<file path="config.mk">
export PLATFORM = ihp-sg13g2
export DESIGN_NAME = pipelined_mac_unit
export DESIGN_NICKNAME = d
export VERILOG_FILES = /design/src/rtl/pipelined_mac_unit.sv
export SDC_FILE = /design/constraint.sdc
export NUM_CORES = 1
export LEC_CHECK = 0
export ABC_CLOCK_PERIOD_IN_PS = 4100
export BUFFER_PORTS_ARGS = -buffer_cell sg13g2_buf_4
export CORE_MARGIN = 17
export CORE_UTILIZATION = 40
export DETAILED_ROUTE_END_ITERATION = 8
export SLEW_MARGIN = 25
export SYNTH_ARGS = -nofsm -noshare
export SYNTH_HDL_FRONTEND = slang
export SYNTH_SLANG_ARGS = --single-unit
</file>
<file path="constraint.sdc">
create_clock -name clk -period 4.1 [get_ports clk]
set_clock_uncertainty 0.15 [all_clocks]
set_input_delay 0.82 -clock clk [delete_from_list [all_inputs] [get_ports clk]]
set_output_delay 0.82 -clock clk [all_outputs]
set_load 0.05 [all_outputs]
</file>
<file path="src/rtl/pipelined_mac_unit.sv">
// rtl/pipelined_mac_unit.sv - three-stage pipelined multiply-accumulate unit with windowed result
//
// Purpose: multiplies operandA by operandB and sums AccCycles accepted products per window.
//          Each completed window sum is presented on AccResult with a one-cycle resultValid pulse.
//          The pulse appears three edges after the window's last sample is accepted.
// Ports:
//   clk          single clock, rising edge
//   reset        synchronous active-high reset; discards everything, zeroes AccResult
//   clear        synchronous window abort; AccResult holds
//   newData      operand pair valid strobe, one sample per high cycle
//   operandA/B   multiplicand / multiplier
//   AccResult    last completed window sum (registered, holds between pulses)
//   resultValid  one-cycle pulse when AccResult updates
//   overflow     clamp occurred in the reported window (meaningful with resultValid)
// Configuration: define MAC_SATURATE_EN for saturating accumulation and a live overflow flag;
//                otherwise accumulation wraps and overflow is tied to 0.
module pipelined_mac_unit #(
    parameter int bitwidthA      = 8,
    parameter int bitwidthB      = 8,
    parameter int AccCycles      = 400,
    parameter int bitwidthAccRes = 25,
    parameter int SignedMode     = 0
) (
    input  logic                      clk,
    input  logic                      reset,
    input  logic                      clear,
    input  logic                      newData,
    input  logic [bitwidthA-1:0]      operandA,
    input  logic [bitwidthB-1:0]      operandB,
    output logic [bitwidthAccRes-1:0] AccResult,
    output logic                      resultValid,
    output logic                      overflow
);
    localparam int          PW       = bitwidthA + bitwidthB;
    localparam int          W        = bitwidthAccRes;
    localparam logic [15:0] LAST_IDX = 16'(AccCycles - 1);

    // Stage 1: operands
    logic [bitwidthA-1:0] a_q, a_d;
    logic [bitwidthB-1:0] b_q, b_d;
    logic                 v1_q, v1_d;
    // Stage 2: full-width product
    logic [PW-1:0]        prod_q, prod_d;
    logic                 v2_q, v2_d;
    // Stage 3: accumulator, window counter and closed-window capture
    logic [W-1:0]         acc_q, acc_d;
    logic [15:0]          cnt_q, cnt_d;
    logic [W-1:0]         win_sum_q, win_sum_d;
    logic                 win_done_q, win_done_d;
    // Output registers
    logic [W-1:0]         acc_result_q, acc_result_d;
    logic                 result_valid_q, result_valid_d;

    logic [PW-1:0]        a_ext, b_ext;
    logic [W-1:0]         prod_ext, sum_wrap, sum_add;
    logic                 close;

    // Operands are widened to the product width first so a single unsigned
    // multiply, truncated to PW bits, yields the correct two's-complement product.
    always_comb begin
        a_ext = PW'(a_q);
        b_ext = PW'(b_q);
        if (SignedMode != 0) begin
            a_ext = ({PW{a_q[bitwidthA-1]}} << bitwidthA) | PW'(a_q);
            b_ext = ({PW{b_q[bitwidthB-1]}} << bitwidthB) | PW'(b_q);
        end
        prod_d = a_ext * b_ext;

        prod_ext = W'(prod_q);
        if (SignedMode != 0) begin
            prod_ext = ({W{prod_q[PW-1]}} << PW) | W'(prod_q);
        end
        sum_wrap = acc_q + prod_ext;
        close    = v2_q && (cnt_q == LAST_IDX);
    end

    always_comb begin
        a_d            = operandA;
        b_d            = operandB;
        v1_d           = newData;
        v2_d           = v1_q;
        acc_d          = acc_q;
        cnt_d          = cnt_q;
        win_sum_d      = win_sum_q;
        win_done_d     = 1'b0;
        if (close) begin
            // Last product of the window: capture the final sum, restart at zero
            // so a product arriving next cycle opens the next window cleanly.
            win_sum_d  = sum_add;
            win_done_d = 1'b1;
            acc_d      = '0;
            cnt_d      = '0;
        end else if (v2_q) begin
            acc_d      = sum_add;
            cnt_d      = cnt_q + 16'd1;
        end
        acc_result_d   = win_done_q ? win_sum_q : acc_result_q;
        result_valid_d = win_done_q;
        if (clear) begin
            v1_d           = 1'b0;
            v2_d           = 1'b0;
            acc_d          = '0;
            cnt_d          = '0;
            win_done_d     = 1'b0;
            result_valid_d = 1'b0;
            acc_result_d   = acc_result_q;
        end
    end

    always_ff @(posedge clk) begin
        if (reset) begin
            a_q            <= '0;
            b_q            <= '0;
            v1_q           <= 1'b0;
            prod_q         <= '0;
            v2_q           <= 1'b0;
            acc_q          <= '0;
            cnt_q          <= '0;
            win_sum_q      <= '0;
            win_done_q     <= 1'b0;
            acc_result_q   <= '0;
            result_valid_q <= 1'b0;
        end else begin
            a_q            <= a_d;
            b_q            <= b_d;
            v1_q           <= v1_d;
            prod_q         <= prod_d;
            v2_q           <= v2_d;
            acc_q          <= acc_d;
            cnt_q          <= cnt_d;
            win_sum_q      <= win_sum_d;
            win_done_q     <= win_done_d;
            acc_result_q   <= acc_result_d;
            result_valid_q <= result_valid_d;
        end
    end

    assign AccResult   = acc_result_q;
    assign resultValid = result_valid_q;

`ifdef MAC_SATURATE_EN
    logic clamp;
    logic sat_q, sat_d;
    logic win_ovf_q, win_ovf_d;
    logic overflow_q, overflow_d;

    always_comb begin
        clamp   = 1'b0;
        sum_add = sum_wrap;
        if (SignedMode != 0) begin
            // Signed overflow: both addends share a sign the wrapped sum lost.
            if ((acc_q[W-1] == prod_ext[W-1]) && (sum_wrap[W-1] != acc_q[W-1])) begin
                clamp   = 1'b1;
                sum_add = acc_q[W-1] ? {1'b1, {(W-1){1'b0}}} : {1'b0, {(W-1){1'b1}}};
            end
        end else if (sum_wrap < acc_q) begin
            // Unsigned carry-out shows up as the wrapped sum dropping below acc.
            clamp   = 1'b1;
            sum_add = '1;
        end

        sat_d     = sat_q;
        win_ovf_d = 1'b0;
        if (close) begin
            win_ovf_d = sat_q | clamp;
            sat_d     = 1'b0;
        end else if (v2_q) begin
            sat_d     = sat_q | clamp;
        end
        overflow_d = win_done_q & win_ovf_q;
        if (clear) begin
            sat_d      = 1'b0;
            win_ovf_d  = 1'b0;
            overflow_d = 1'b0;
        end
    end

    always_ff @(posedge clk) begin
        if (reset) begin
            sat_q      <= 1'b0;
            win_ovf_q  <= 1'b0;
            overflow_q <= 1'b0;
        end else begin
            sat_q      <= sat_d;
            win_ovf_q  <= win_ovf_d;
            overflow_q <= overflow_d;
        end
    end

    assign overflow = overflow_q;
`else
    assign sum_add  = sum_wrap;
    assign overflow = 1'b0;
`endif

endmodule
</file>
<file path="ihp-sg13g2_excerpts/config.mk">
# Some lines of ihp-sg13g2/config.mk
# The design's config.mk overrides what is set with ?=.
export DONT_USE_CELLS += \
sg13g2_lgcp_1 \
sg13g2_sighold \
sg13g2_slgcp_1 \
sg13g2_dfrbp_2
export IO_PLACER_V ?= Metal2
export IO_PLACER_H ?= Metal3
export CORE_MARGIN ?= 17.5
export PLACE_DENSITY ?= 0.65
export MIN_ROUTING_LAYER    ?= Metal2
export MAX_ROUTING_LAYER    ?= Metal5
</file>
<file path="ihp-sg13g2_excerpts/tech.lef">
# Some lines of ihp-sg13g2/lef/sg13g2_tech.lef
LAYER Metal1
  TYPE ROUTING ;
  DIRECTION HORIZONTAL ;
  PITCH 0.42 ;
  WIDTH 0.16 ;
END Metal1
LAYER Metal2
  TYPE ROUTING ;
  DIRECTION VERTICAL ;
  PITCH 0.48 ;
  WIDTH 0.20 ;
END Metal2
LAYER Metal3
  TYPE ROUTING ;
  DIRECTION HORIZONTAL ;
  PITCH 0.42 ;
  WIDTH 0.20 ;
END Metal3
LAYER Metal4
  TYPE ROUTING ;
  DIRECTION VERTICAL ;
  PITCH 0.48 ;
  WIDTH 0.20 ;
END Metal4
LAYER Metal5
  TYPE ROUTING ;
  DIRECTION HORIZONTAL ;
  PITCH 0.42 ;
  WIDTH 0.20 ;
END Metal5
# Some lines of ihp-sg13g2/lef/sg13g2_stdcell.lef
SITE CoreSite
  CLASS CORE ;
  SIZE 0.48 BY 3.78 ;
END CoreSite
</file>
<file path="ihp-sg13g2_excerpts/setRC.tcl">
# Some lines of ihp-sg13g2/setRC.tcl
# kohm/um and pF/um, for estimates until the routed wires are extracted.
set_layer_rc -layer Metal2 -resistance 2.53519E-03 -capacitance 1.69121E-04
set_layer_rc -layer Metal3 -resistance 1.54329E-03 -capacitance 1.82832E-04
set_layer_rc -layer Metal4 -resistance 6.31424E-04 -capacitance 1.66454E-04
set_layer_rc -layer Metal5 -resistance 6.84051E-04 -capacitance 8.57431E-05
set_wire_rc -signal -resistance 2.07259E-03 -capacitance 1.73072E-04
set_wire_rc -clock -resistance 2.48603E-03 -capacitance 1.44812E-04
</file>
<file path="ihp-sg13g2_excerpts/cells.lib">
/* An excerpt, not the whole library; the values are those that the flow read. Cells: for some kinds
   of gate, the type with the most instances after synthesis (run 1). It also covers part of the
   worst setup path after layout (run 1). Delay tables are given for some arcs of that path, cut to
   the rows and columns near its slews and loads. Where several tables fit an arc's edges, the
   slowest sets its delay; tables that set no delay on this path are left out. Everything else is
   left out. */
/* ihp-sg13g2/lib/sg13g2_stdcell_typ_1p20V_25C.lib */
library (sg13g2_stdcell_typ_1p20V_25C) {
  delay_model : table_lookup;
  capacitive_load_unit (1,pf);
  leakage_power_unit : "1pW";
  time_unit : "1ns";
  voltage_unit : "1V";
  nom_temperature : 25;
  nom_voltage : 1.2;
  operating_conditions (sg13g2_stdcell_typ_1p20V_25C) {
    process : 1;
    temperature : 25;
    voltage : 1.2;
  }
  lu_table_template (TIMING_DELAY_7x7ds1) {
    variable_1 : input_net_transition;
    variable_2 : total_output_net_capacitance;
  }
  cell (sg13g2_a22oi_1) {
    area : 10.8486;
    pin (Y) {
      direction : "output";
      function : "!((A1*A2)+(B1*B2))";
      max_capacitance : 0.3;
      timing () {
        related_pin : "B1";
        timing_sense : negative_unate;
        timing_type : combinational;
        when : "(A1 * !A2)";
        cell_rise (TIMING_DELAY_7x7ds1) {
          index_1 ("0.0186, 0.0966, 0.174");
          index_2 ("0.001, 0.0234");
          values ( \
            "0.0570122, 0.189285", \
            "0.0875936, 0.225227", \
            "0.108453, 0.259634" \
          );
        }
      }
    }
    pin (A1) {
      direction : "input";
      capacitance : 0.00310361;
    }
    pin (A2) {
      direction : "input";
      capacitance : 0.00309569;
    }
    pin (B1) {
      direction : "input";
      capacitance : 0.00303787;
    }
    pin (B2) {
      direction : "input";
      capacitance : 0.00301539;
    }
  }
  cell (sg13g2_and2_1) {
    area : 9.072;
    pin (X) {
      direction : "output";
      function : "(A*B)";
      max_capacitance : 0.3;
      timing () {
        related_pin : "B";
        timing_sense : positive_unate;
        timing_type : combinational;
        cell_rise (TIMING_DELAY_7x7ds1) {
          index_1 ("0.0186, 0.0966, 0.174");
          index_2 ("0.001, 0.0234, 0.039");
          values ( \
            "0.0708644, 0.139707, 0.183297", \
            "0.101782, 0.171414, 0.21506", \
            "0.12286, 0.19369, 0.237393" \
          );
        }
      }
    }
    pin (A) {
      direction : "input";
      capacitance : 0.00254256;
    }
    pin (B) {
      direction : "input";
      capacitance : 0.00253612;
    }
  }
  cell (sg13g2_buf_1) {
    area : 7.2576;
    pin (X) {
      direction : "output";
      function : "A";
      max_capacitance : 0.3;
      timing () {
        related_pin : "A";
        timing_sense : positive_unate;
        timing_type : combinational;
        cell_rise (TIMING_DELAY_7x7ds1) {
          index_1 ("0.0186, 0.0966, 0.174, 0.3294");
          index_2 ("0.001, 0.0234, 0.039");
          values ( \
            "0.0497009, 0.115315, 0.158891", \
            "0.0829743, 0.149228, 0.192875", \
            "0.103788, 0.170779, 0.214343", \
            "0.132908, 0.202704, 0.246186" \
          );
        }
      }
    }
    pin (A) {
      direction : "input";
      capacitance : 0.00226339;
    }
  }
  cell (sg13g2_dfrbpq_1) {
    area : 48.9888;
    cell_leakage_power : 510.516;
    pin (Q) {
      direction : "output";
      function : "IQ";
      max_capacitance : 0.3;
    }
    pin (CLK) {
      direction : "input";
      capacitance : 0.00276968;
    }
    pin (D) {
      direction : "input";
      capacitance : 0.00141962;
    }
    pin (RESET_B) {
      direction : "input";
      capacitance : 0.00508666;
    }
    ff (IQ,IQN) {
      clear : "RESET_B'";
      clocked_on : "CLK";
      next_state : "D";
    }
  }
  cell (sg13g2_mux2_1) {
    area : 18.144;
    pin (X) {
      direction : "output";
      function : "(!S*A0)+(S*A1)";
      max_capacitance : 0.3;
      timing () {
        related_pin : "S";
        timing_sense : negative_unate;
        timing_type : combinational;
        when : "(A0 * !A1)";
        cell_fall (TIMING_DELAY_7x7ds1) {
          index_1 ("0.3294, 0.6408, 1.263");
          index_2 ("0.001, 0.0234");
          values ( \
            "0.223782, 0.289763", \
            "0.268417, 0.334422", \
            "0.330238, 0.396961" \
          );
        }
      }
    }
    pin (A0) {
      direction : "input";
      capacitance : 0.00278055;
    }
    pin (A1) {
      direction : "input";
      capacitance : 0.00288461;
    }
    pin (S) {
      direction : "input";
      capacitance : 0.00505031;
    }
  }
  cell (sg13g2_nand2_1) {
    area : 7.2576;
    cell_leakage_power : 81.2456;
    pin (Y) {
      direction : "output";
      function : "!(A*B)";
      max_capacitance : 0.3;
      timing () {
        related_pin : "B";
        timing_sense : negative_unate;
        timing_type : combinational;
        cell_fall (TIMING_DELAY_7x7ds1) {
          index_1 ("0.0966, 0.174");
          index_2 ("0.001, 0.0234");
          values ( \
            "0.0596944, 0.16506", \
            "0.0739712, 0.196359" \
          );
        }
      }
    }
    pin (A) {
      direction : "input";
      capacitance : 0.00288593;
    }
    pin (B) {
      direction : "input";
      capacitance : 0.00297812;
    }
  }
  cell (sg13g2_nor2_1) {
    area : 7.2576;
    cell_leakage_power : 82.9235;
    pin (Y) {
      direction : "output";
      function : "!(A+B)";
      max_capacitance : 0.3;
    }
    pin (A) {
      direction : "input";
      capacitance : 0.00304068;
    }
    pin (B) {
      direction : "input";
      capacitance : 0.00291906;
    }
  }
  cell (sg13g2_nor4_1) {
    area : 10.8864;
    pin (Y) {
      direction : "output";
      function : "!(A+B+C+D)";
      max_capacitance : 0.3;
      timing () {
        related_pin : "B";
        timing_sense : negative_unate;
        timing_type : combinational;
        cell_fall (TIMING_DELAY_7x7ds1) {
          index_1 ("0.174, 0.3294");
          index_2 ("0.001, 0.0234");
          values ( \
            "0.0823981, 0.167724", \
            "0.109183, 0.224214" \
          );
        }
      }
    }
    pin (A) {
      direction : "input";
      capacitance : 0.00298675;
    }
    pin (B) {
      direction : "input";
      capacitance : 0.003003;
    }
    pin (C) {
      direction : "input";
      capacitance : 0.00297233;
    }
    pin (D) {
      direction : "input";
      capacitance : 0.00283259;
    }
  }
  cell (sg13g2_xnor2_1) {
    area : 14.5152;
    pin (Y) {
      direction : "output";
      function : "!(A^B)";
      max_capacitance : 0.3;
      timing () {
        related_pin : "A";
        timing_sense : non_unate;
        timing_type : combinational;
        cell_fall (TIMING_DELAY_7x7ds1) {
          index_1 ("0.174, 0.3294, 0.6408");
          index_2 ("0.001, 0.0234");
          values ( \
            "0.0959418, 0.212407", \
            "0.121883, 0.265173", \
            "0.155637, 0.347975" \
          );
        }
      }
    }
    pin (A) {
      direction : "input";
      capacitance : 0.00562179;
    }
    pin (B) {
      direction : "input";
      capacitance : 0.00508831;
    }
  }
}
</file>
After elaboration in Yosys (flattened, before gate mapping)
Index checks and enable logic that the tools add are counted.
Widths: inputs -> output; s select.
- bits in registers: 127
- latch bits: 0
- memory bits (writable): 0
- memory bits (read-only): 0
- input port bits: 20
- word-level logic and storage cells: 21
- memories: 0
- $add $sub $neg: 2
- $mul: 1
- divide/modulo/power cells: 0
- order comparisons: 0
- equality and inequality tests: 1
- shift operators: 0
- muxes and demuxes: 1
- bitwise operators: 1
- reductions and logical operators: 4
- operators with widths (kind ; count):
    $add 25x16->25 ; 1
    $add 16x1->16 const B ; 1
    $eq 16x9->1 const B ; 1
    $mul 8x8->16 ; 1
    $reduce_or 3->1 ; 1
    $reduce_and 2->1 ; 1
    $reduce_or 2->1 ; 1
    $logic_and 1x1->1 ; 1
    $mux 1 ; 1
    $not 1->1 ; 1

Logic depth before layout (Yosys ltp)
Gate-level depths: netlist (run 1).
- depth in word-level cells: 3
- depth in mapped cells: 19
- depth with buffers taken out: 16

Worst setup path before layout (run 1)
No wires, ideal clock.
- path kind: register -> register
- start point: register b_q[5]
- end point: register prod_q[13]
- setup time: 0.117 ns
- arrival: 2.600 ns
- required time: 3.833 ns
- setup slack: 1.233 ns
- stages on the path, launching flop included: 19
- path buffers: 2
- clock period less this slack: 2.867 ns
- cell sequence: dfrbpq_1 buf_1 buf_2 nor2_1 a22oi_1 nand4_1 xnor2_1 nor4_1 nor4_2 mux2_1 a22oi_1 nand4_1 and4_1 a221oi_1 nand2_2 a22oi_1 and2_1 xnor2_1 and2_1
- cells in the longest elaborated chain, start to end: 1
- RTL lines (what ; RTL line ; text):
    from (decl) ; 40 ; logic [bitwidthB-1:0] b_q, b_d;
    from (signal assigned) ; 113 ; b_q <= '0;
    from (signal assigned) ; 125 ; b_q <= b_d;
    $mul 8x8->16 ; 67 ; prod_d = a_ext * b_ext;
    to (signal assigned) ; 127 ; prod_q <= prod_d;
    to (decl) ; 43 ; logic [PW-1:0] prod_q, prod_d;
No other way between the ends.
A chain may end at the register's enable or synchronous reset.

Final worst setup path (run 1)
- start point: register b_q[4]
- end point: register prod_q[13]
Same word-level chain as after synthesis.

The excerpt's cells in the synthesized netlist (run 1)
- cells by type (cell type ; count ; total area (µm²)):
    nand2_1 ; 198 ; 1437.0
    dfrbpq_1 ; 127 ; 6221.6
    nor2_1 ; 125 ; 907.2
    xnor2_1 ; 107 ; 1553.1
    buf_1 ; 61 ; 442.7
    and2_1 ; 37 ; 335.7
    a22oi_1 ; 19 ; 206.1
    nor4_1 ; 8 ; 87.1
    mux2_1 ; 6 ; 108.9
    types not in the excerpt (26) ; 392 ; 4077.0
    total ; 1080 ; 15376.3

Slew, load and delay along the final worst setup path (run 1)
Extracted parasitics: loads include the wires, and delays are computed at the effective capacitance, not at the whole load.
- path kind: register -> register
- launch clock arrival: 0.3594 ns
- arc by arc (cell type ; timing arc ; edges ; wire delay to the input (ns) ; slew at the input (ns) ; output load (pF) ; arc delay (ns)):
    dfrbpq_1 ; CLK->Q ; rise->rise ; 0.0000 ; 0.0226 ; 0.0226 ; 0.2210
    buf_1 ; A->X ; rise->rise ; 0.0000 ; 0.0984 ; 0.0322 ; 0.1739
    nand2_1 ; B->Y ; rise->fall ; 0.0006 ; 0.1370 ; 0.0224 ; 0.1758
    o21ai_1 ; A1->Y ; fall->rise ; 0.0002 ; 0.1491 ; 0.0221 ; 0.2648
    xnor2_1 ; A->Y ; rise->fall ; 0.0003 ; 0.2490 ; 0.0068 ; 0.1422
    nor3_1 ; C->Y ; fall->rise ; 0.0000 ; 0.0808 ; 0.0149 ; 0.2015
    nor4_1 ; B->Y ; rise->fall ; 0.0002 ; 0.2230 ; 0.0076 ; 0.1186
    nor4_2 ; C->Y ; fall->rise ; 0.0001 ; 0.0773 ; 0.0358 ; 0.3192
    mux2_1 ; S->X ; rise->fall ; 0.0006 ; 0.3468 ; 0.0053 ; 0.2390
    a22oi_1 ; A2->Y ; fall->rise ; 0.0000 ; 0.0415 ; 0.0114 ; 0.1311
    nand4_1 ; B->Y ; rise->fall ; 0.0001 ; 0.1316 ; 0.0086 ; 0.1694
    and4_1 ; B->X ; fall->fall ; 0.0001 ; 0.1407 ; 0.0149 ; 0.1576
    a221oi_1 ; A1->Y ; fall->rise ; 0.0001 ; 0.0584 ; 0.0146 ; 0.2435
    nand2_2 ; B->Y ; rise->fall ; 0.0001 ; 0.2416 ; 0.0100 ; 0.1068
    a22oi_1 ; B1->Y ; fall->rise ; 0.0001 ; 0.0650 ; 0.0078 ; 0.1163
    and2_1 ; B->X ; rise->rise ; 0.0001 ; 0.1063 ; 0.0098 ; 0.1320
    xnor2_1 ; A->Y ; rise->rise ; 0.0001 ; 0.0537 ; 0.0034 ; 0.0943
    and2_1 ; B->X ; rise->rise ; 0.0000 ; 0.0723 ; 0.0021 ; 0.0957
- arrival: 3.4647 ns
- required time: 4.1915 ns
- setup slack: 0.7267 ns

==> summary.txt, run 1 <==
Status
  – Status: finished with violations
  – Violated checks: max-fanout violations

Hold path
  – Worst hold path endpoint: v2_q$_SDFF_PP0_
  – Hold path startpoint: v1_q$_SDFF_PP0_
  – HP Class: flip-flop to flip-flop
  – Hold Path Cell Cnt: 1

Power
  – Lkg Pwr: 1310 nW
  – Worst vdd ir: 4.45 mV
  – Pwr dens: just under 200 nW/µm²

Clock tree
  – Post-CTS Setup Bufs: 0
  – Worst-path clk slew: 0.02 ns
  – CTS H-Tree Depth: 5
  – Resized cells post-CTS: 0
  – Post-CTS Hold Fix Bufs: 0
  – CTS Buffer Depth: 3
  – Sink Count: 127
  – Clock root cell: buf_8
  – Clock Latency Late Sink: 0.37 ns
  – CTS Buf Count: 49
  – CTS tree: done

STA
  – RSZ-0062 raised after global routing: no
  – Slew headroom: 86.2%
  – F_max: 296 MHz
  – Slew @ Worst Pin: 0.347 ns
  – Final hold slack: 0.108 ns
  – Clock period minus worst slack: 3.37 ns
  – # setup viols final: 0
  – Final hold violation count: 0
  – Max-fanout violation count: 1
  – Final setup TNS: 0 ns
  – Fin crit share: between 80% and 90%
  – Fin. max-slew vios: 0

Detailed routing
  – WL Metal4: 436 µm
  – Vias/cell: 5.47
  – Routed WL per cell: 18.9 µm
  – Via Count: 7,020
  – Metal3 WL post-DR: 10,400 µm
  – Metal2 wire length: 13,300 µm
  – Initial detailed-routing violation count: approximately 300
  – # DRC: 0
  – Drt total wl: 24,200 µm
  – Routed Antenna Nets: 0
  – DR pass1 iterations: 5

Global routing
  – Global-route wire length before repair: approximately 41,000 µm
  – Gr ovfl total: 0
  – Initial antenna violation count: 0
  – Vias in the first global route: around 7,200
  – All-Layer GR Usage: 6.25%
  – Pin count of the biggest net entering global routing: 17

Finish
  – Diode count: 0
  – Net count reported at finish: 1,304
  – Area growth, synth to finish: 18.4%
  – Fill cells: 2,229
  – Multi-input logic area: between 8000 and 9000 µm²
  – Share of layout cells above drive strength 1: 7.72%
  – Most frequent cells in the layout: nand2_1, dfrbpq_1, tiehi
  – Storage cell area: 6220 µm²
  – Most common cell after layout, fill and taps aside: nand2_1

Floorplanning
  – # rows: 51
  – Total core area: 37,700 µm²
  – Chip Width: 230 µm
  – # IOs: 47
  – Die area: 52,900 µm²
  – Initial core utilization: between 40% and 50%
  – Tap Cells: 0
  – DIE HEIGHT: approximately 230 µm

Placement
  – Placer Congestion: 0.477
  – Hpwl dp: 18,700 µm
  – PortBufs: 45

Worst setup path
  – Worst Setup Path Type: flip-flop to flip-flop
  – CP endpoint kind: flip-flop
  – Critical Path Fanout Max: 7
  – Cell at the slowest stage of the critical path: nor4_2
  – R2r setup slk: 0.73 ns
  – Reg2reg end: prod_q[13]$_SDFF_PP0_
  – Slowest stage delay, CP: between 0.3 and 0.4 ns
  – Crit path buf inv count: 1
  – R2R depth: 17
  – Required @ worst endpoint: 4.19 ns
  – Crit-path leading delay family: simple AND/OR/NAND/NOR gates
  – Arrival time worst endpoint: ~3.5 ns
  – R2R Path Start: b_q[4]$_SDFF_PP0_
  – Worst-path cell chain: buf_1 > nand2_1 > o21ai_1 > xnor2_1 > nor3_1 > nor4_1 > nor4_2 > mux2_1 > a22oi_1 > nand4_1 > and4_1 > a221oi_1 > nand2_2 > a22oi_1 > and2_1 > xnor2_1 > and2_1
  – Worst setup SP type: flip-flop

Synth
  – Synthesized cell area: 15,400 µm²
  – Syn Area/Cell: 14.2 µm²
  – Synth Register Bits: 127
  – Ys Warns: 1
  – Distinct cells, synth: 35
  – Seq/Total Area, Yosys: 40.5%
  – Mapped Cells: 1,080

Flow run
  – Max Cap Viol: 0
## cells by family (layout without fill, tap and decap cells)
kind of cell              after synthesis  count (layout)  share of synthesized area, %
buffers and inverters                  93             170                          4.87
muxes                                   6               6                         0.708
AOI/OAI and AO/OA                     186             186                          11.8
xor gates and xnor gates              161             161                          15.2
other                                   2             128                        0.0944
DFF                                   127             127                          40.5
and+or+nand+nor                       505             505                          26.9
## worst reg2reg max path, delay by kind of cell, from the launching register on
kind                      cells  stage delay [ns]
xor gates and xnor gates      2             0.23
AOI/OAI and AO/OA             4             0.76
muxes                         1             0.24
DFF                           1             0.22
buffers and inverters         1             0.17
and+or+nand+nor               9             1.49
## flip-flops by register name, summed over array words and instances, names as in the netlist
| signal | flops |
|---|---|
| AccResult | 25 |
| acc_q | 25 |
| win_sum_q | 25 |
| cnt_q | 16 |
| prod_q | 16 |
| a_q | 8 |
| b_q | 8 |
| resultValid | 1 |
| v1_q | 1 |
| v2_q | 1 |
| win_done_q | 1 |
## metal layers
layer / vias up / share of wire (%) / global-route usage (%)
Metal2: 2991 / 55 / 15.6
Metal4: 2 / 1.8 / 0
Metal3: 118 / 43 / 10.0
Metal5: - / 0.041 / 0
Metal1: 3909 / - / -
## cell type report
type / instances / share of cell area [%]
clock buffers: 49 / 8.26
clock inverters: 1 / 0.0299
inverters: 20 / 0.598
multi-input cells: 858 / 46.1
flip-flops and latches: 127 / 34.2
tie cells: 128 / 5.10
repair buffers: 100 / 5.78
## synthesized netlist by cell type, drive strengths merged
master,n,area [µm²]
a21o,13,165
a21oi,93,844
a221oi,8,116
a22oi,19,206
and2,37,336
and3,7,88.9
and4,1,14.5
buf,73,640
dfrbpq,127,6220
inv,20,109
mux2,6,109
nand2,200,1460
nand2b,12,109
nand3,14,127
nand3b,5,63.5
nand4,14,152
nor2,125,907
nor2b,36,327
nor3,17,161
nor4,9,109
o21ai,53,481
or2,22,200
or3,4,50.8
or4,2,29.0
tiehi,1,7.26
tielo,1,7.26
xnor2,107,1550
xor2,54,784
## worst max path at each step
stage                     cells after the start              start  slack [ns]               endpoint
after floorplan                              18  b_q[5]$_SDFF_PP0_        1.23  prod_q[13]$_SDFF_PP0_
after global placement                       17  b_q[4]$_SDFF_PP0_        0.90  prod_q[15]$_SDFF_PP0_
after detailed placement                     17  b_q[4]$_SDFF_PP0_        0.75  prod_q[13]$_SDFF_PP0_
after CTS                                    17  b_q[4]$_SDFF_PP0_        0.73  prod_q[13]$_SDFF_PP0_
after global routing                         17  b_q[4]$_SDFF_PP0_        0.40  prod_q[13]$_SDFF_PP0_
final                                        17  b_q[4]$_SDFF_PP0_        0.73  prod_q[13]$_SDFF_PP0_
## metrics by stage
step                      util (%)  instance area, µm²  instances  total power [mW]  worst slack, ns
after floorplan                  -               16300       1206              1.91             1.23
after global placement        44.4               16700       1233              1.95            0.901
after detailed placement      44.4               16700       1233              1.95            0.748
after CTS                     48.4               18200       1283              3.58            0.733
after global routing          48.4               18200       1283              3.67            0.400
final                         48.4               18200       1283              3.56            0.727
## report_power, final
part	switching, mW	internal (mW)	total (mW)
clock	0.466	1.15	1.62
combinational	0.131	0.0884	0.220
sequential	0.0165	1.70	1.72
No activity file was read; power rests on OpenSTA's default activity.
==> inputs of run 2 (changes only) <==
--- a/config.mk
+++ b/config.mk
@@ -5,7 +5,8 @@
 export SDC_FILE = /design/constraint.sdc
 export NUM_CORES = 1
 export LEC_CHECK = 0
-export ABC_CLOCK_PERIOD_IN_PS = 4100
+export ABC_AREA = 1
+export ABC_CLOCK_PERIOD_IN_PS = 3100
 export BUFFER_PORTS_ARGS = -buffer_cell sg13g2_buf_4
 export CORE_MARGIN = 17
 export CORE_UTILIZATION = 40
==> constraint.sdc (replaced) <==
create_clock -name clk -period 3.1 [get_ports clk]
set_clock_uncertainty 0.15 [all_clocks]
set_input_delay 0.62 -clock clk [delete_from_list [all_inputs] [get_ports clk]]
set_output_delay 0.62 -clock clk [all_outputs]
set_load 0.05 [all_outputs]
==> summary.txt, run 2 <==
Status
  – Status: finished with violations (unchanged)
  – Violated checks: max-fanout violations (unchanged)

Clock tree
  – CTS Buffer Depth: 3 (unchanged)
  – Post-CTS Hold Fix Bufs: 0 (unchanged)
  – Post-CTS Setup Bufs: 0 (unchanged)
  – Resized cells post-CTS: 0 (unchanged)
  – CTS tree: done (unchanged)
  – Clock root cell: buf_8 (unchanged)
  – Sink Count: 127 (unchanged)
  – Clock Latency Late Sink: 0.37 ns (about the same)
  – Worst-path clk slew: 0.02 ns (about the same)
  – CTS Buf Count: 49 (unchanged)
  – CTS H-Tree Depth: 5 (unchanged)

Floorplanning
  – # rows: 50 (was 51)
  – DIE HEIGHT: 226 µm (was 230 µm)
  – Die area: 51,100 µm² (was 52,900 µm²)
  – Total core area: 36,200 µm² (was 37,700 µm²)
  – Initial core utilization: 40.7% (was 40.8%)
  – Chip Width: 226 µm (was 230 µm)
  – Tap Cells: 0 (unchanged)
  – # IOs: 47 (unchanged)

STA
  – Final hold violation count: 0 (unchanged)
  – Final setup TNS: 0 ns (unchanged)
  – Max-fanout violation count: 1 (unchanged)
  – Slew headroom: 85.9% (was 86.2%)
  – # setup viols final: 0 (unchanged)
  – Clock period minus worst slack: 2.62 ns (was 3.37 ns)
  – Fin. max-slew vios: 0 (unchanged)
  – Slew @ Worst Pin: 0.354 ns (was 0.347 ns)
  – F_max: 382 MHz (was 296 MHz)
  – RSZ-0062 raised after global routing: no (unchanged)
  – Fin crit share: 84.5% (was 82.3%)

Detailed routing
  – DR pass1 iterations: 4 (was 5)
  – Via Count: 6,642 (was 7,020)
  – Drt total wl: 22,200 µm (was 24,200 µm)
  – Initial detailed-routing violation count: 237 (was 302)
  – # DRC: 0 (unchanged)
  – Metal2 wire length: 12,000 µm (was 13,300 µm)
  – WL Metal4: 166 µm (was 436 µm)
  – Vias/cell: 5.20 (was 5.47)
  – Metal3 WL post-DR: 10,000 µm (was 10,400 µm)
  – Max layer used: Metal4 (was Metal5)
  – Routed WL per cell: 17.4 µm (was 18.9 µm)
  – Routed Antenna Nets: 0 (unchanged)

Hold path
  – Hold path startpoint: v1_q$_SDFF_PP0_ (unchanged)
  – Hold Path Cell Cnt: 1 (unchanged)
  – Worst hold path endpoint: v2_q$_SDFF_PP0_ (unchanged)
  – HP Class: flip-flop to flip-flop (unchanged)

Power
  – Pwr dens: 268 nW/µm² (was 196 nW/µm²)
  – Lkg Pwr: 1260 nW (was 1310 nW)
  – Worst vdd ir: 4.77 mV (was 4.45 mV)

Finish
  – Net count reported at finish: 1,299 (was 1,304)
  – Most frequent cells in the layout: nand2_1, dfrbpq_1, tiehi (unchanged)
  – Most common cell after layout, fill and taps aside: nand2_1 (unchanged)
  – Final instance area: 17,400 µm² (was 18,200 µm²)
  – Fill cells: 2,191 (was 2,229)
  – Share of layout cells above drive strength 1: 12.1% (was 7.72%)
  – Diode count: 0 (unchanged)
  – Area growth, synth to finish: 18.3% (was 18.4%)

Worst setup path
  – R2R Path Start: b_q[3]$_SDFF_PP0_ (was b_q[4]$_SDFF_PP0_)
  – Critical Path Fanout Max: 8 (was 7)
  – Arrival time worst endpoint: 2.72 ns (was 3.46 ns)
  – Reg2reg end: prod_q[14]$_SDFF_PP0_ (was prod_q[13]$_SDFF_PP0_)
  – Worst setup SP type: flip-flop (unchanged)
  – R2r setup slk: 0.48 ns (was 0.73 ns)
  – Worst Setup Path Type: flip-flop to flip-flop (unchanged)
  – Required @ worst endpoint: 3.20 ns (was 4.19 ns)
  – CP endpoint kind: flip-flop (unchanged)
  – R2R depth: 20 (was 17)

Synth
  – Syn Area/Cell: 13.8 µm² (was 14.2 µm²)
  – Mapped Cells: 1,068 (was 1,080)
  – Synthesized cell area: 14,700 µm² (was 15,400 µm²)
  – Yosys top cell area share: 42.2% (was 40.5%)
  – Distinct cells, synth: 35 (unchanged)
  – Dominant cell type by area after synthesis: dfrbpq_1 (unchanged)
  – Most used DFF post-synth: dfrbpq_1 (unchanged)
  – Ys Warns: 1 (unchanged)
  – Most frequent cells after synthesis: nand2_1, dfrbpq_1, inv_1 (was nand2_1, dfrbpq_1, nor2_1)
  – Top-count cell post-synth: nand2_1 (unchanged)
  – Seq/Total Area, Yosys: 42.2% (was 40.5%)
  – Top cells by area, synth: dfrbpq_1, nand2_1, a21oi_1 (was dfrbpq_1, xnor2_1, nand2_1)
  – Synth Register Bits: 127 (unchanged)

Placement
  – Placer Congestion: 0.460 (was 0.477)
  – Hpwl dp: 17,100 µm (was 18,700 µm)
  – Placed cell area: 15,900 µm² (was 16,700 µm²)
  – PortBufs: 45 (unchanged)

Global routing
  – Gr ovfl total: 0 (unchanged)
  – All-Layer GR Usage: 5.94% (was 6.25%)
  – Pin count of the biggest net entering global routing: 17 (unchanged)
  – Global-route wire length before repair: 37,200 µm (was 40,800 µm)
  – Vias in the first global route: 6,823 (was 7,209)
  – Initial antenna violation count: 0 (unchanged)

Flow run
  – Max Cap Viol: 0 (unchanged)
==> run 2: final cells by class <==
class / count / area [µm²] / share of cell area, %
Clock inverter: 1 / 5.44 / 0.0312
Inverter: 116 / 642 / 3.68
Sequential cell: 127 / 6220 / 35.7
Tie cell: 128 / 929 / 5.33
Timing Repair Buffer: 82 / 922 / 5.29
Clock buffer: 49 / 1500 / 8.63
Multi-Input combinational cell: 775 / 7210 / 41.4
==> run 2: power by group <==
group	internal, mW	switching, mW
registers	2.25	0.0238
clock network	1.53	0.618
logic	0.101	0.154
==> run 2: layer usage <==
| metal | GRT usage (%) | vias to the layer above |
|---|---|---|
| Metal2 | 14.1 | 2790 |
| Metal1 | - | 3810 |
| Metal3 | 10.1 | 42 |
| Metal5 | 0 | - |
| Metal4 | 0 | 0 |
==> run 2: worst max-delay path by stage <==
stage | from | endpoint | slack, ns | cells past startpoint
final | b_q[3]$_SDFF_PP0_ | prod_q[14]$_SDFF_PP0_ | 0.48 | 20
after global routing | a_q[3]$_SDFF_PP0_ | prod_q[13]$_SDFF_PP0_ | 0.20 | 22
after CTS | b_q[3]$_SDFF_PP0_ | prod_q[14]$_SDFF_PP0_ | 0.50 | 20
after detailed placement | b_q[3]$_SDFF_PP0_ | prod_q[14]$_SDFF_PP0_ | 0.49 | 20
after global placement | a_q[3]$_SDFF_PP0_ | prod_q[14]$_SDFF_PP0_ | 0.52 | 20
after floorplan | b_q[3]$_SDFF_PP0_ | prod_q[14]$_SDFF_PP0_ | 0.80 | 21
==> run 2: cell families after synthesis <==
| kind of cell | count (synthesis) | synth area share, % |
|---|---|---|
| AO/OA/AOI/OAI | 219 | 13.8 |
| buffers and inverters | 164 | 8.77 |
| flip-flops | 127 | 42.2 |
| AND/OR/NAND/NOR | 471 | 26.7 |
| other | 2 | 0.0985 |
| XOR/XNOR | 85 | 8.37 |
==> run 2: critical path, cell delays in order (launching register included) <==
cell      delay [ns]
dfrbpq_1        0.30
nand2_2         0.12
xnor2_1         0.19
nor2_2          0.07
nor2_2          0.08
xor2_1          0.18
xnor2_1         0.19
a21oi_2         0.13
inv_4           0.04
nor2_2          0.03
o21ai_1         0.16
xnor2_1         0.19
nand4_1         0.18
nand2_2         0.06
nand2_2         0.06
nand2_2         0.04
nand3_1         0.10
nand2_2         0.05
nand3_1         0.09
nand2_1         0.05
nor2_1          0.04
==> run 2: per-stage QoR <==
step	instances	util, %	power [mW]	setup WS [ns]	hold WS, ns
2_1_floorplan	1194	-	2.52	0.803	0.0964
3_3_place_gp	1228	44.0	2.54	0.524	0.103
3_5_place_dp	1228	44.0	2.55	0.493	0.102
4_1_cts	1278	48.2	4.71	0.503	0.111
5_1_grt	1278	48.2	4.83	0.198	0.125
6_report	1278	48.2	4.68	0.481	0.110
